[config.mk]
export PLATFORM = asap7
export DESIGN_NAME = edge_pulse_gen
export DESIGN_NICKNAME = d
export VERILOG_FILES = /design/src/rtl/edge_pulse_pkg.sv /design/src/rtl/edge_pulse_channel.sv /design/src/rtl/edge_pulse_gen.sv
export SDC_FILE = /design/constraint.sdc
export NUM_CORES = 1
export LEC_CHECK = 0
export ABC_AREA = 0
export CORE_MARGIN = 2
export CORE_UTILIZATION = 48
export CORNER = BC
export CTS_BUF_LIST = BUFx2_ASAP7_75t_R BUFx4_ASAP7_75t_R BUFx8_ASAP7_75t_R
export DETAILED_ROUTE_END_ITERATION = 16
export DONT_BUFFER_PORTS = 1
export PLACE_DENSITY = 0.76
export SLEW_MARGIN = 20
export SYNTH_ARGS = -nofsm -noshare
export SYNTH_HDL_FRONTEND = slang
export SYNTH_HIERARCHICAL = 1
export SYNTH_MINIMUM_KEEP_SIZE = 0
export SYNTH_SLANG_ARGS = --single-unit
export TNS_END_PERCENT = 50
[constraint.sdc]
# times in ps, capacitances in fF
create_clock -name clk -period 320 [get_ports clk]
set_clock_uncertainty 10 [all_clocks]
set_input_delay 48 -clock clk [delete_from_list [all_inputs] [get_ports clk]]
set_output_delay 48 -clock clk [all_outputs]
set_load 5 [all_outputs]
[src/rtl/edge_pulse_pkg.sv]
// Shared types and width helpers for the edge/level pulse generator.
package edge_pulse_pkg;

  typedef enum logic [1:0] {
    MODE_RISE   = 2'b00,
    MODE_FALL   = 2'b01,
    MODE_BOTH   = 2'b10,
    MODE_REPEAT = 2'b11
  } mode_t;

  typedef enum logic [1:0] {
    IDLE        = 2'd0,
    HOLD_DELAY  = 2'd1,
    HOLD_REPEAT = 2'd2
  } rep_state_t;

  // Bits needed to hold values 0..n-1, never less than one bit.
  function automatic int cnt_width(input int n);
    return (n <= 1) ? 1 : $clog2(n);
  endfunction

  function automatic int max_int(input int a, input int b);
    return (a > b) ? a : b;
  endfunction

endpackage

[src/rtl/edge_pulse_channel.sv]
// One channel: synchroniser, debounce, repeat FSM and registered pulse.
//   state       | meaning
//   IDLE        | no hold in progress
//   HOLD_DELAY  | press seen, waiting out the initial repeat delay
//   HOLD_REPEAT | held past the delay, pulsing every repeat period
module edge_pulse_channel
  import edge_pulse_pkg::*;
#(
  parameter int SYNC_STAGES     = 2,
  parameter int DEBOUNCE_CYCLES = 0,
  parameter int REPEAT_DELAY    = 8,
  parameter int REPEAT_PERIOD   = 4
) (
  input  logic  clk,
  input  logic  reset,
  input  logic  level_i,
  input  mode_t mode_i,
  output logic  pulse_d_o,
  output logic  pulse_o,
  output logic  level_o
);

  localparam int DB_W  = cnt_width(DEBOUNCE_CYCLES + 1);
  localparam int REP_W = cnt_width(max_int(REPEAT_DELAY, REPEAT_PERIOD));

  logic [SYNC_STAGES-1:0] sync_q;
  logic                   s_out;
  logic [DB_W-1:0]        db_cnt_q, db_cnt_d;
  logic                   db_level_q, db_level_d;
  logic                   rise_ev, fall_ev;
  mode_t                  mode_q;
  rep_state_t             state_q, state_d;
  logic [REP_W-1:0]       rep_cnt_q, rep_cnt_d;
  logic                   pulse_q, pulse_d;

  assign s_out = sync_q[SYNC_STAGES-1];

  // Counter only advances on a mismatch and clears on acceptance, so it never wraps.
  always_comb begin
    db_level_d = db_level_q;
    db_cnt_d   = '0;
    if (s_out != db_level_q) begin
      if (db_cnt_q == DB_W'(DEBOUNCE_CYCLES)) db_level_d = s_out;
      else                                    db_cnt_d   = db_cnt_q + 1'b1;
    end
  end

  assign rise_ev = db_level_d & ~db_level_q;
  assign fall_ev = ~db_level_d & db_level_q;

  always_comb begin
    state_d   = state_q;
    rep_cnt_d = rep_cnt_q;
    pulse_d   = 1'b0;
    if (mode_i != mode_q) begin
      state_d   = IDLE;
      rep_cnt_d = '0;
    end else begin
      case (mode_i)
        MODE_RISE: begin
          pulse_d = rise_ev; state_d = IDLE; rep_cnt_d = '0;
        end
        MODE_FALL: begin
          pulse_d = fall_ev; state_d = IDLE; rep_cnt_d = '0;
        end
        MODE_BOTH: begin
          pulse_d = rise_ev | fall_ev; state_d = IDLE; rep_cnt_d = '0;
        end
        MODE_REPEAT: begin
          case (state_q)
            IDLE: begin
              if (rise_ev) begin
                pulse_d   = 1'b1;
                state_d   = HOLD_DELAY;
                rep_cnt_d = REP_W'(REPEAT_DELAY - 1);
              end
            end
            HOLD_DELAY, HOLD_REPEAT: begin
              // Release takes priority over a coincident expiry.
              if (!db_level_d) begin
                state_d   = IDLE;
                rep_cnt_d = '0;
              end else if (rep_cnt_q == '0) begin
                pulse_d   = 1'b1;
                state_d   = HOLD_REPEAT;
                rep_cnt_d = REP_W'(REPEAT_PERIOD - 1);
              end else begin
                rep_cnt_d = rep_cnt_q - 1'b1;
              end
            end
            default: begin
              state_d   = IDLE;
              rep_cnt_d = '0;
            end
          endcase
        end
        default: begin
          state_d   = IDLE;
          rep_cnt_d = '0;
        end
      endcase
    end
  end

  // Tracked through reset so a mode held across reset release is not a change.
  always_ff @(posedge clk) mode_q <= mode_i;

  always_ff @(posedge clk) begin
    if (reset) begin
      sync_q     <= '0;
      db_cnt_q   <= '0;
      db_level_q <= 1'b0;
      state_q    <= IDLE;
      rep_cnt_q  <= '0;
      pulse_q    <= 1'b0;
    end else begin
      sync_q     <= {sync_q[SYNC_STAGES-2:0], level_i};
      db_cnt_q   <= db_cnt_d;
      db_level_q <= db_level_d;
      state_q    <= state_d;
      rep_cnt_q  <= rep_cnt_d;
      pulse_q    <= pulse_d;
    end
  end

  assign pulse_d_o = reset ? 1'b0 : pulse_d;
  assign pulse_o   = pulse_q;
  assign level_o   = db_level_q;

endmodule

[src/rtl/edge_pulse_gen.sv]
// Multi-channel level-to-pulse converter with a registered any-pulse flag.
module edge_pulse_gen
  import edge_pulse_pkg::*;
#(
  parameter int N_CH            = 4,
  parameter int SYNC_STAGES     = 2,
  parameter int DEBOUNCE_CYCLES = 0,
  parameter int REPEAT_DELAY    = 8,
  parameter int REPEAT_PERIOD   = 4
) (
  input  logic              clk,
  input  logic              reset,
  input  logic [N_CH-1:0]   level_in,
  input  logic [2*N_CH-1:0] mode,
  output logic [N_CH-1:0]   pulse_out,
  output logic [N_CH-1:0]   level_out,
  output logic              any_pulse
);

  logic [N_CH-1:0] pulse_nxt;
  logic            any_pulse_q;

  for (genvar gi = 0; gi < N_CH; gi++) begin : g_ch
    edge_pulse_channel #(
      .SYNC_STAGES    (SYNC_STAGES),
      .DEBOUNCE_CYCLES(DEBOUNCE_CYCLES),
      .REPEAT_DELAY   (REPEAT_DELAY),
      .REPEAT_PERIOD  (REPEAT_PERIOD)
    ) u_ch (
      .clk      (clk),
      .reset    (reset),
      .level_i  (level_in[gi]),
      .mode_i   (mode_t'(mode[2*gi +: 2])),
      .pulse_d_o(pulse_nxt[gi]),
      .pulse_o  (pulse_out[gi]),
      .level_o  (level_out[gi])
    );
  end

  // Built from the channels' next-pulse terms so it lands with pulse_out.
  always_ff @(posedge clk) begin
    if (reset) any_pulse_q <= 1'b0;
    else       any_pulse_q <= |pulse_nxt;
  end

  assign any_pulse = any_pulse_q;

endmodule

# Word level (Yosys, flattened, before mapping)
# Cells that the tools add are included.
# word_totals
regBits	49
mem_bits_rw	0
romBits	0
latch_bits	0
output_inout_bits	9
memories	0
# op_classes
bitwise	28
magnitude_cmp	0
addsub	8
reduce_logical	33
n_mux	76
n_eq_ne	36
multipliers	0
shifts	0
div_mod_pow	0
# ops
op	n
one-hot mux 3 bit (2 select lines)	8
2-to-1 mux 3 bit	12
one-hot mux 2 bit (2 select lines)	8
2-to-1 mux 1 bit	28
equality test 2 bit, second input constant	12
2-to-1 mux 2 bit	12
OR reduction 3 bit	8
equality test 2 x 1 -> 1 bit, second input constant	8
zero test 2 bit	8
inequality test 4 bit, second input constant	4
inverter 1 bit	16
one-hot mux 1 bit (4 select lines)	4
OR reduction 2 bit	8
zero test 3 bit	4
inequality test 3 x 2 -> 1 bit, second input constant	4
subtractor 3 x 1 -> 3 bit, second input constant	4
AND 1 bit	8
inequality test 2 bit	4
one-hot mux 1 bit (2 select lines)	4
AND reduction 2 bit	4
adder 1 bit, second input constant	4
inequality test 1 bit	4
OR 1 bit	4
OR reduction 4 bit	1

# Longest topological paths before layout
# Gate-level depths: netlist (run 1).
# depth
ltp_word	9
ltp_mapped	7
mapped_depth_nobuf	7

# Modules after synthesis
# The synthesis (run 1) kept the hierarchy.
# modules_own_cells
mod	n_inst	seq_area_each_um2	area_each_um2	cells_each
edge_pulse_channel	4	3.499	7.567	58
edge_pulse_gen	1	0.292	0.627	5

# Worst setup path before layout (run 1)
# OpenSTA, ideal clock, no wires.
# synth_path
path_kind	input port to flip-flop
start	input mode[3]
end	register any_pulse_q, in the netlist any_pulse
setup_time_ps	5.2
slack_ps	121.9
required_time_ps	304.8
path_buffers	0
path_stages	7
t_arrival_ps	182.8
cell_sequence	AND2x2 -> AND3x1 -> OA211x2 -> OA21x2 -> OA21x2 -> OR4x1 -> AND2x4
# synth_via
elab_chain_len	5
word_cells_on_any_way	9
# synth_lines
item	line_no	rtl
start, declared	edge_pulse_gen.sv:14	input logic [2*N_CH-1:0] mode,
equality test 2 bit (tied with other cells)	edge_pulse_channel.sv:59	case (mode_i)
one-hot mux 1 bit (4 select lines)	edge_pulse_channel.sv:59	
2-to-1 mux 1 bit *	edge_pulse_channel.sv:55	if (mode_i != mode_q) begin
2-to-1 mux 1 bit *	edge_pulse_channel.sv:126	assign pulse_d_o = reset ? 1'b0 : pulse_d;
named net pulse_nxt[1]	edge_pulse_gen.sv:20	logic [N_CH-1:0] pulse_nxt;
OR reduction 4 bit *	edge_pulse_gen.sv:43	else any_pulse_q <= |pulse_nxt;
end signal, assigned	edge_pulse_gen.sv:43	
end, declared	edge_pulse_gen.sv:21	logic any_pulse_q;
# The timed path passes the listed nets; every way through them passes the cells marked *.
# A chain may end at the register's enable or synchronous reset.

# Final worst setup path (run 1)
# layout_path
start	register g_ch[3].u_ch.db_level_q
end	register any_pulse_q, in the netlist any_pulse
# layout_via
elab_chain_len	9
word_cells_on_any_way	15
# layout_lines
item	line_no	rtl
start, declared	edge_pulse_channel.sv:29	logic db_level_q, db_level_d;
start signal, assigned	edge_pulse_channel.sv:119	db_level_q <= db_level_d;
2-to-1 mux 1 bit / inequality test 1 bit (equally long branches)	edge_pulse_channel.sv:43, edge_pulse_channel.sv:42	
2-to-1 mux 1 bit	edge_pulse_channel.sv:42	if (s_out != db_level_q) begin
AND 1 bit / inverter 1 bit (equally long branches)	edge_pulse_channel.sv:48, edge_pulse_channel.sv:49	
2-to-1 mux 1 bit / AND 1 bit (equally long branches)	edge_pulse_channel.sv:72, edge_pulse_channel.sv:49	
one-hot mux 1 bit (2 select lines) / OR 1 bit (equally long branches)	edge_pulse_channel.sv:70, edge_pulse_channel.sv:67	
one-hot mux 1 bit (4 select lines) *	edge_pulse_channel.sv:59	
2-to-1 mux 1 bit *	edge_pulse_channel.sv:55	
2-to-1 mux 1 bit *	edge_pulse_channel.sv:126	
named net pulse_nxt[3]	edge_pulse_gen.sv:20	
OR reduction 4 bit *	edge_pulse_gen.sv:43	
# Marked as above.

==> results.cfg, run 1 <==
[worst_setup_path]
cp-end-kind = register
r2r_cells = 7
rr_endpoint = any_pulse
cp_cell_sequence = INVx1 -> OA211x2 -> AND2x2 -> AND3x1 -> OA21x2 -> OR4x1 -> AND2x4
slowest_delay_ps = 46
path_max_fanout = 5
r2r_slack_ps = 115
worstSetupPathType = register to register
rr_startpoint = g_ch[3].u_ch/level_o
critPathRequiredTime_ps = 354
cp_slowest_cell = DFFHQNx1
cp.arrival_ps = 238
cp-start-kind = register

[cts]
cts_buffer_depth = 2
cts_tree = done
clk_pin_slew_ps = 32
clock_latency_ps = 41
cts-root-buf = BUFx2
post-cts-setup-buffer-count = 0
clock-sinks = 49
htreeDepth = 2
cts_buffers = 5

[placed_design]
dp_hpwl_microns = 363
pre_cts_slack_ps = 114
post_dp_cell_area_sq_um = 32.6
gp_congestion = 0.555
place_inst = 295
portBuffers = 0

[hold_path]
worstHoldStart = reset
hold_class = input pin to register
hold_depth = 2
min_to = g_ch[0].u_ch/sync_q[0]

[die]
io_pins = 23
core_area_sq_um = 62.2
die_h_microns = 12.0
dieArea_sq_um = 145
die_w_microns = 12.0
start_util_pct = 49.7
num_rows = 29

[yosys]
synth_seq_cells = 49
synth.top_cells.by_count = DFFHQNx1 (49), INVx1 (42), OA21x2 (28), AND2x2 (24), AND3x1 (24)
syn-num-nets = 251
yosysTopAreaCellShare_pct = 46.2
synth.cell_area_sq_um = 30.9
async_reset_ff_share_pct = 0
yosysUniqueCellTypes = 17
syn_area_per_cell_sq_um = 0.130
synth_most_common_cell = DFFHQNx1
synthFlopType = DFFHQNx1
yosysSeqAreaShare_pct = 46.2
syn-instance-count = 237
synth_warnings = 36
synth_area_leaders = DFFHQNx1 (46%), OA21x2 (9.2%), OA211x2 (7.6%)
synth_top_area_cell = DFFHQNx1

[route]
vias_per_cell = 6.18
dr.pass1.iters = 4
vias = 2010
routed_wl_microns = 493
ant_nets = 0
wl_per_cell_microns = 1.52
drt-initial-drc-count = 67
drc = 0

[pwr]
leakagePower_nw = 22.8
p_per_area_nw_per_um2 = 10900
power_uw = 380
vdd_ir_drop_max_mv = 2.52

[run_status]
status = finished clean

[cells_and_area]
drive_gt1_share_pct = 43.1
multi_input_area_sq_um = 14.6
antennaDiodeCount = 0
nNetsFinal = 280
syn2layout_area_growth_pct = 12.6
seq_area_sq_um = 14.3
fill_cells = 320
final_area_sq_um = 34.8
final_util_pct = 56.0
stdcell_count = 325

[grt]
grt_pass1_vias = 1894
grt_first_pass_wirelength_microns = 831
grt_overflow = 0
grt_max_degree = 15
grt_usage_pct = 4.26

[timing]
slew_headroom_pct = 84.0
hold_viol = 0
setup_viol = 0
fin_crit_ps = 205
tns_ps = 0
max_freq_ghz = 4.88
maxSlewViolCount = 0
setup_slack_ps = 115
rsz0062_at_grt = false
worst_pin_slew_ps = 51.1
post-route-period-util_pct = 64.0
hold-worst-slack_ps = 3.13

[flow_run]
max_cap_viol_count = 0
==> where the power goes <==
part	switching [mW]	internal (mW)	leakage, nW
Combinational	0.0170	0.0202	14.6
Sequential	0.00464	0.233	7.87
Clock	0.0740	0.0314	0.370
Total	0.0957	0.285	22.8
==> registers in the layout (all words and copies together), names as in the netlist <==
name                 count
g_ch.u_ch/pulse_o        4
g_ch.u_ch/mode_q         8
g_ch.u_ch/state_q        8
g_ch.u_ch/sync_q         8
any_pulse                1
g_ch.u_ch/level_o        4
g_ch.u_ch/rep_cnt_q     12
g_ch.u_ch/db_cnt_q       4
==> placed cells by master (no fill, tap or decap) <==
master    instances
AND2x2           24
AND2x4            1
AND3x1           24
AND4x1            4
AO21x1            8
AO32x1            4
BUFx2            29
DFFHQNx1         49
INVx1            42
INVx4             1
NAND2x1           4
NOR2x1            8
OA211x2          20
OA21x2           28
OR2x2             4
OR4x1             1
TIELOx1           4
XOR2x1            4
XOR2x2            8
==> kinds of logic after synthesis <==
group                     after synthesis  share of synthesized area, %
AOI/OAI and AO/OA                      60                          20.6
xor gates and xnor gates               12                          6.42
buffers and inverters                  42                          5.95
DFF                                    49                          46.2
other                                   4                         0.566
and+or+nand+nor                        70                          20.2
==> what timing repair did <==
action	CTS	global route
gates resized for setup	0	0
hold buffers	22	0
hold endpoints to repair	16	0
==> area by class of cell <==
class                   instances  share of cell area (%)
multi-input cells             142                    42.0
flip-flops and latches         49                    41.1
inverters                      42                    5.28
well taps                      58                    4.86
repair buffers                 22                    4.61
clock buffers                   7                    1.47
tie cells                       4                   0.503
clock inverters                 1                   0.251
==> layer usage <==
layer / wire, microns / global-route usage, %
M2: 196 / 9.20
M3: 219 / 7.67
M4: 53 / 2.29
M5: 24 / 1.77
M6: 0 / 0
M7: 0 / 0
==> worst max path at each step <==
stage / from / to / slack (ps)
2_1_floorplan: mode[3] / any_pulse / 122
3_3_place_gp: g_ch[3].u_ch/level_o / any_pulse / 114
3_5_place_dp: g_ch[3].u_ch/level_o / any_pulse / 114
4_1_cts: g_ch[3].u_ch/level_o / any_pulse / 114
5_1_grt: g_ch[3].u_ch/level_o / any_pulse / 110
6_report: g_ch[3].u_ch/level_o / any_pulse / 115
==> worst max-delay path: cells and delay by family, from the launching register on <==
family,cells,cell delay (ps)
flip-flops,1,46
AO/OA/AOI/OAI,2,51
AND/OR/NAND/NOR,4,73
buffers and inverters,1,26
Note: power is estimated with default switching activity, not from simulation.
==> inputs of run 2 (changes only) <==
==> constraint.sdc (replaced) <==
# times in ps, capacitances in fF
create_clock -name clk -period 190 [get_ports clk]
set_clock_uncertainty 10 [all_clocks]
set_input_delay 28.5 -clock clk [delete_from_list [all_inputs] [get_ports clk]]
set_output_delay 28.5 -clock clk [all_outputs]
set_load 5 [all_outputs]
==> run 2 against run 1 <==
Net effect: clock-buffer cell count down 1; worst setup slack worse by 110 ps; first-iteration DRC count down 55%; final area up 14%; power up 79%; sequential share of layout area down 4.9 points; highest routed layer unchanged; critical endpoint unchanged.
==> results.cfg, run 2 (synthesized netlist as in run 1, its figures left out) <==
[route]
vias = 2225
drc = 0
routed_wl_microns = 547
drt-initial-drc-count = 30
m2_length_microns = 208
wl_m3_microns = 271
dr.pass1.iters = 2
ant_nets = 0
wl_per_cell_microns = 1.44
vias_per_cell = 5.87
route.m4.wl_microns = 53

[placed_design]
gp_congestion = 0.575
dp_hpwl_microns = 396
post_dp_cell_area_sq_um = 35.2
portBuffers = 0

[timing]
post-route-period-util_pct = 99.1
slew_headroom_pct = 88.9
setup_viol = 0
fin_crit_ps = 188
hold_viol = 0
maxSlewViolCount = 0
hold-worst-slack_ps = 4.03
worst_pin_slew_ps = 35.5
rsz0062_at_grt = true
max_freq_ghz = 5.31

[cells_and_area]
largest_register_ff_count = 12
seq_area_sq_um = 14.3
final_util_pct = 63.6
final_area_sq_um = 39.5
top_register = g_ch.u_ch/rep_cnt_q
fill_cells = 304
final_common_cell = BUFx2
multi_input_area_sq_um = 14.8
antennaDiodeCount = 0
nNetsFinal = 334
final_cell_mix = BUFx2 (52), DFFHQNx1 (49), INVx1 (39)
drive_gt1_share_pct = 53.6
syn2layout_area_growth_pct = 27.9

[worst_setup_path]
cp-end-kind = register
critPathRequiredTime_ps = 224
path_max_fanout = 2
worstSetupPathType = register to register
cp-start-kind = register
cp.arrival_ps = 222

[cts]
cts_buffers = 5
cts-root-buf = BUFx2
clk_pin_slew_ps = 34
htreeDepth = 2
clock_latency_ps = 42
cts_tree = done
clock-sinks = 49
cts_buffer_depth = 2

[grt]
grt_usage_pct = 4.67
grt_max_degree = 16
grt_overflow = 0
grt_pass1_vias = 2210
grt_first_pass_wirelength_microns = 922

[pwr]
p_per_area_nw_per_um2 = 17200
vdd_ir_drop_max_mv = 4.82
leakagePower_nw = 27.4

[die]
io_pins = 23
start_util_pct = 49.7
dieArea_sq_um = 145
num_rows = 29
die_h_microns = 12.0
die_w_microns = 12.0
core_area_sq_um = 62.2

[run_status]
status = finished clean

[hold_path]
hold_class = input pin to register

[flow_run]
max_cap_viol_count = 0
-- run 2: cell types whose count changed in the layout (fill, tap and decap cells not counted), sizes merged --
| cell | before | now |
|---|---|---|
| BUF | 29 | 82 |
| INV | 43 | 44 |
-- run 2: repair_timing --
item	CTS	global route
hold buffers	47	0
cloned	0	0
setup buffers	2	0
endpoints found under the setup margin	1	1
pin swaps	3	2
endpoints found under the hold margin	22	0
resized for setup	0	0
-- run 2: stage by stage --
step           setup slack, ps  setup TNS (ps)  total power [mW]  std cells
2_1_floorplan            -1.55           -1.55             0.463        237
3_3_place_gp            -0.665          -0.665             0.475        322
3_5_place_dp             -2.39           -2.39             0.476        322
4_1_cts                   1.24               0             0.681        379
5_1_grt                  -2.35           -2.35             0.698        379
6_report                  1.78               0             0.680        379
-- run 2: report_power, final --
part / internal (mW) / total (mW) / switching (mW)
Sequential: 0.393 / 0.400 / 0.00748
Combinational: 0.0491 / 0.0844 / 0.0353
Clock: 0.0666 / 0.195 / 0.129
-- run 2: routing by layer --
layer | global-route usage [%] | up-vias | part of all wire [%]
M1 | - | 941 | -
M2 | 9.23 | 1173 | 38
M3 | 9.96 | 96 | 50
M4 | 2.27 | 15 | 9.7
M5 | 1.08 | 0 | 2.6
M6 | 0 | 0 | 0
M7 | 0 | - | 0
-- run 2: layout make-up --
| type | instances | share of cell area [%] |
|---|---|---|
| sequential | 49 | 36.1 |
| tie | 4 | 0.443 |
| tap | 58 | 4.28 |
| multi-input combinational | 142 | 37.5 |
| inverter | 42 | 4.76 |
| clock inverter | 2 | 0.406 |
| clock buffer | 6 | 1.36 |
| timing repair buffer | 76 | 15.1 |
-- run 2: worst max-delay path, cell delays in order (launching register included) --
cell and delay [ps]:
DFFHQNx1 47, XOR2x1 21, OA211x2 29, AND2x4 15, AND3x1 11, OA21x2 18
OR4x1 24, AND2x4 14
-- run 2: worst paths after layout --
| kind | start | end | slack [ps] | depth (start not counted) |
|---|---|---|---|---|
| hold reg to reg | g_ch[1].u_ch/sync_q[0] | g_ch[1].u_ch/sync_q[1] | 18 | 1 |
| setup reg to reg | g_ch[3].u_ch/state_q[0] | any_pulse | 2 | 7 |
| setup / recovery | g_ch[3].u_ch/state_q[0] | any_pulse | 2 | 7 |
| hold / removal | mode[0] | g_ch[0].u_ch/pulse_o | 4 | 3 |
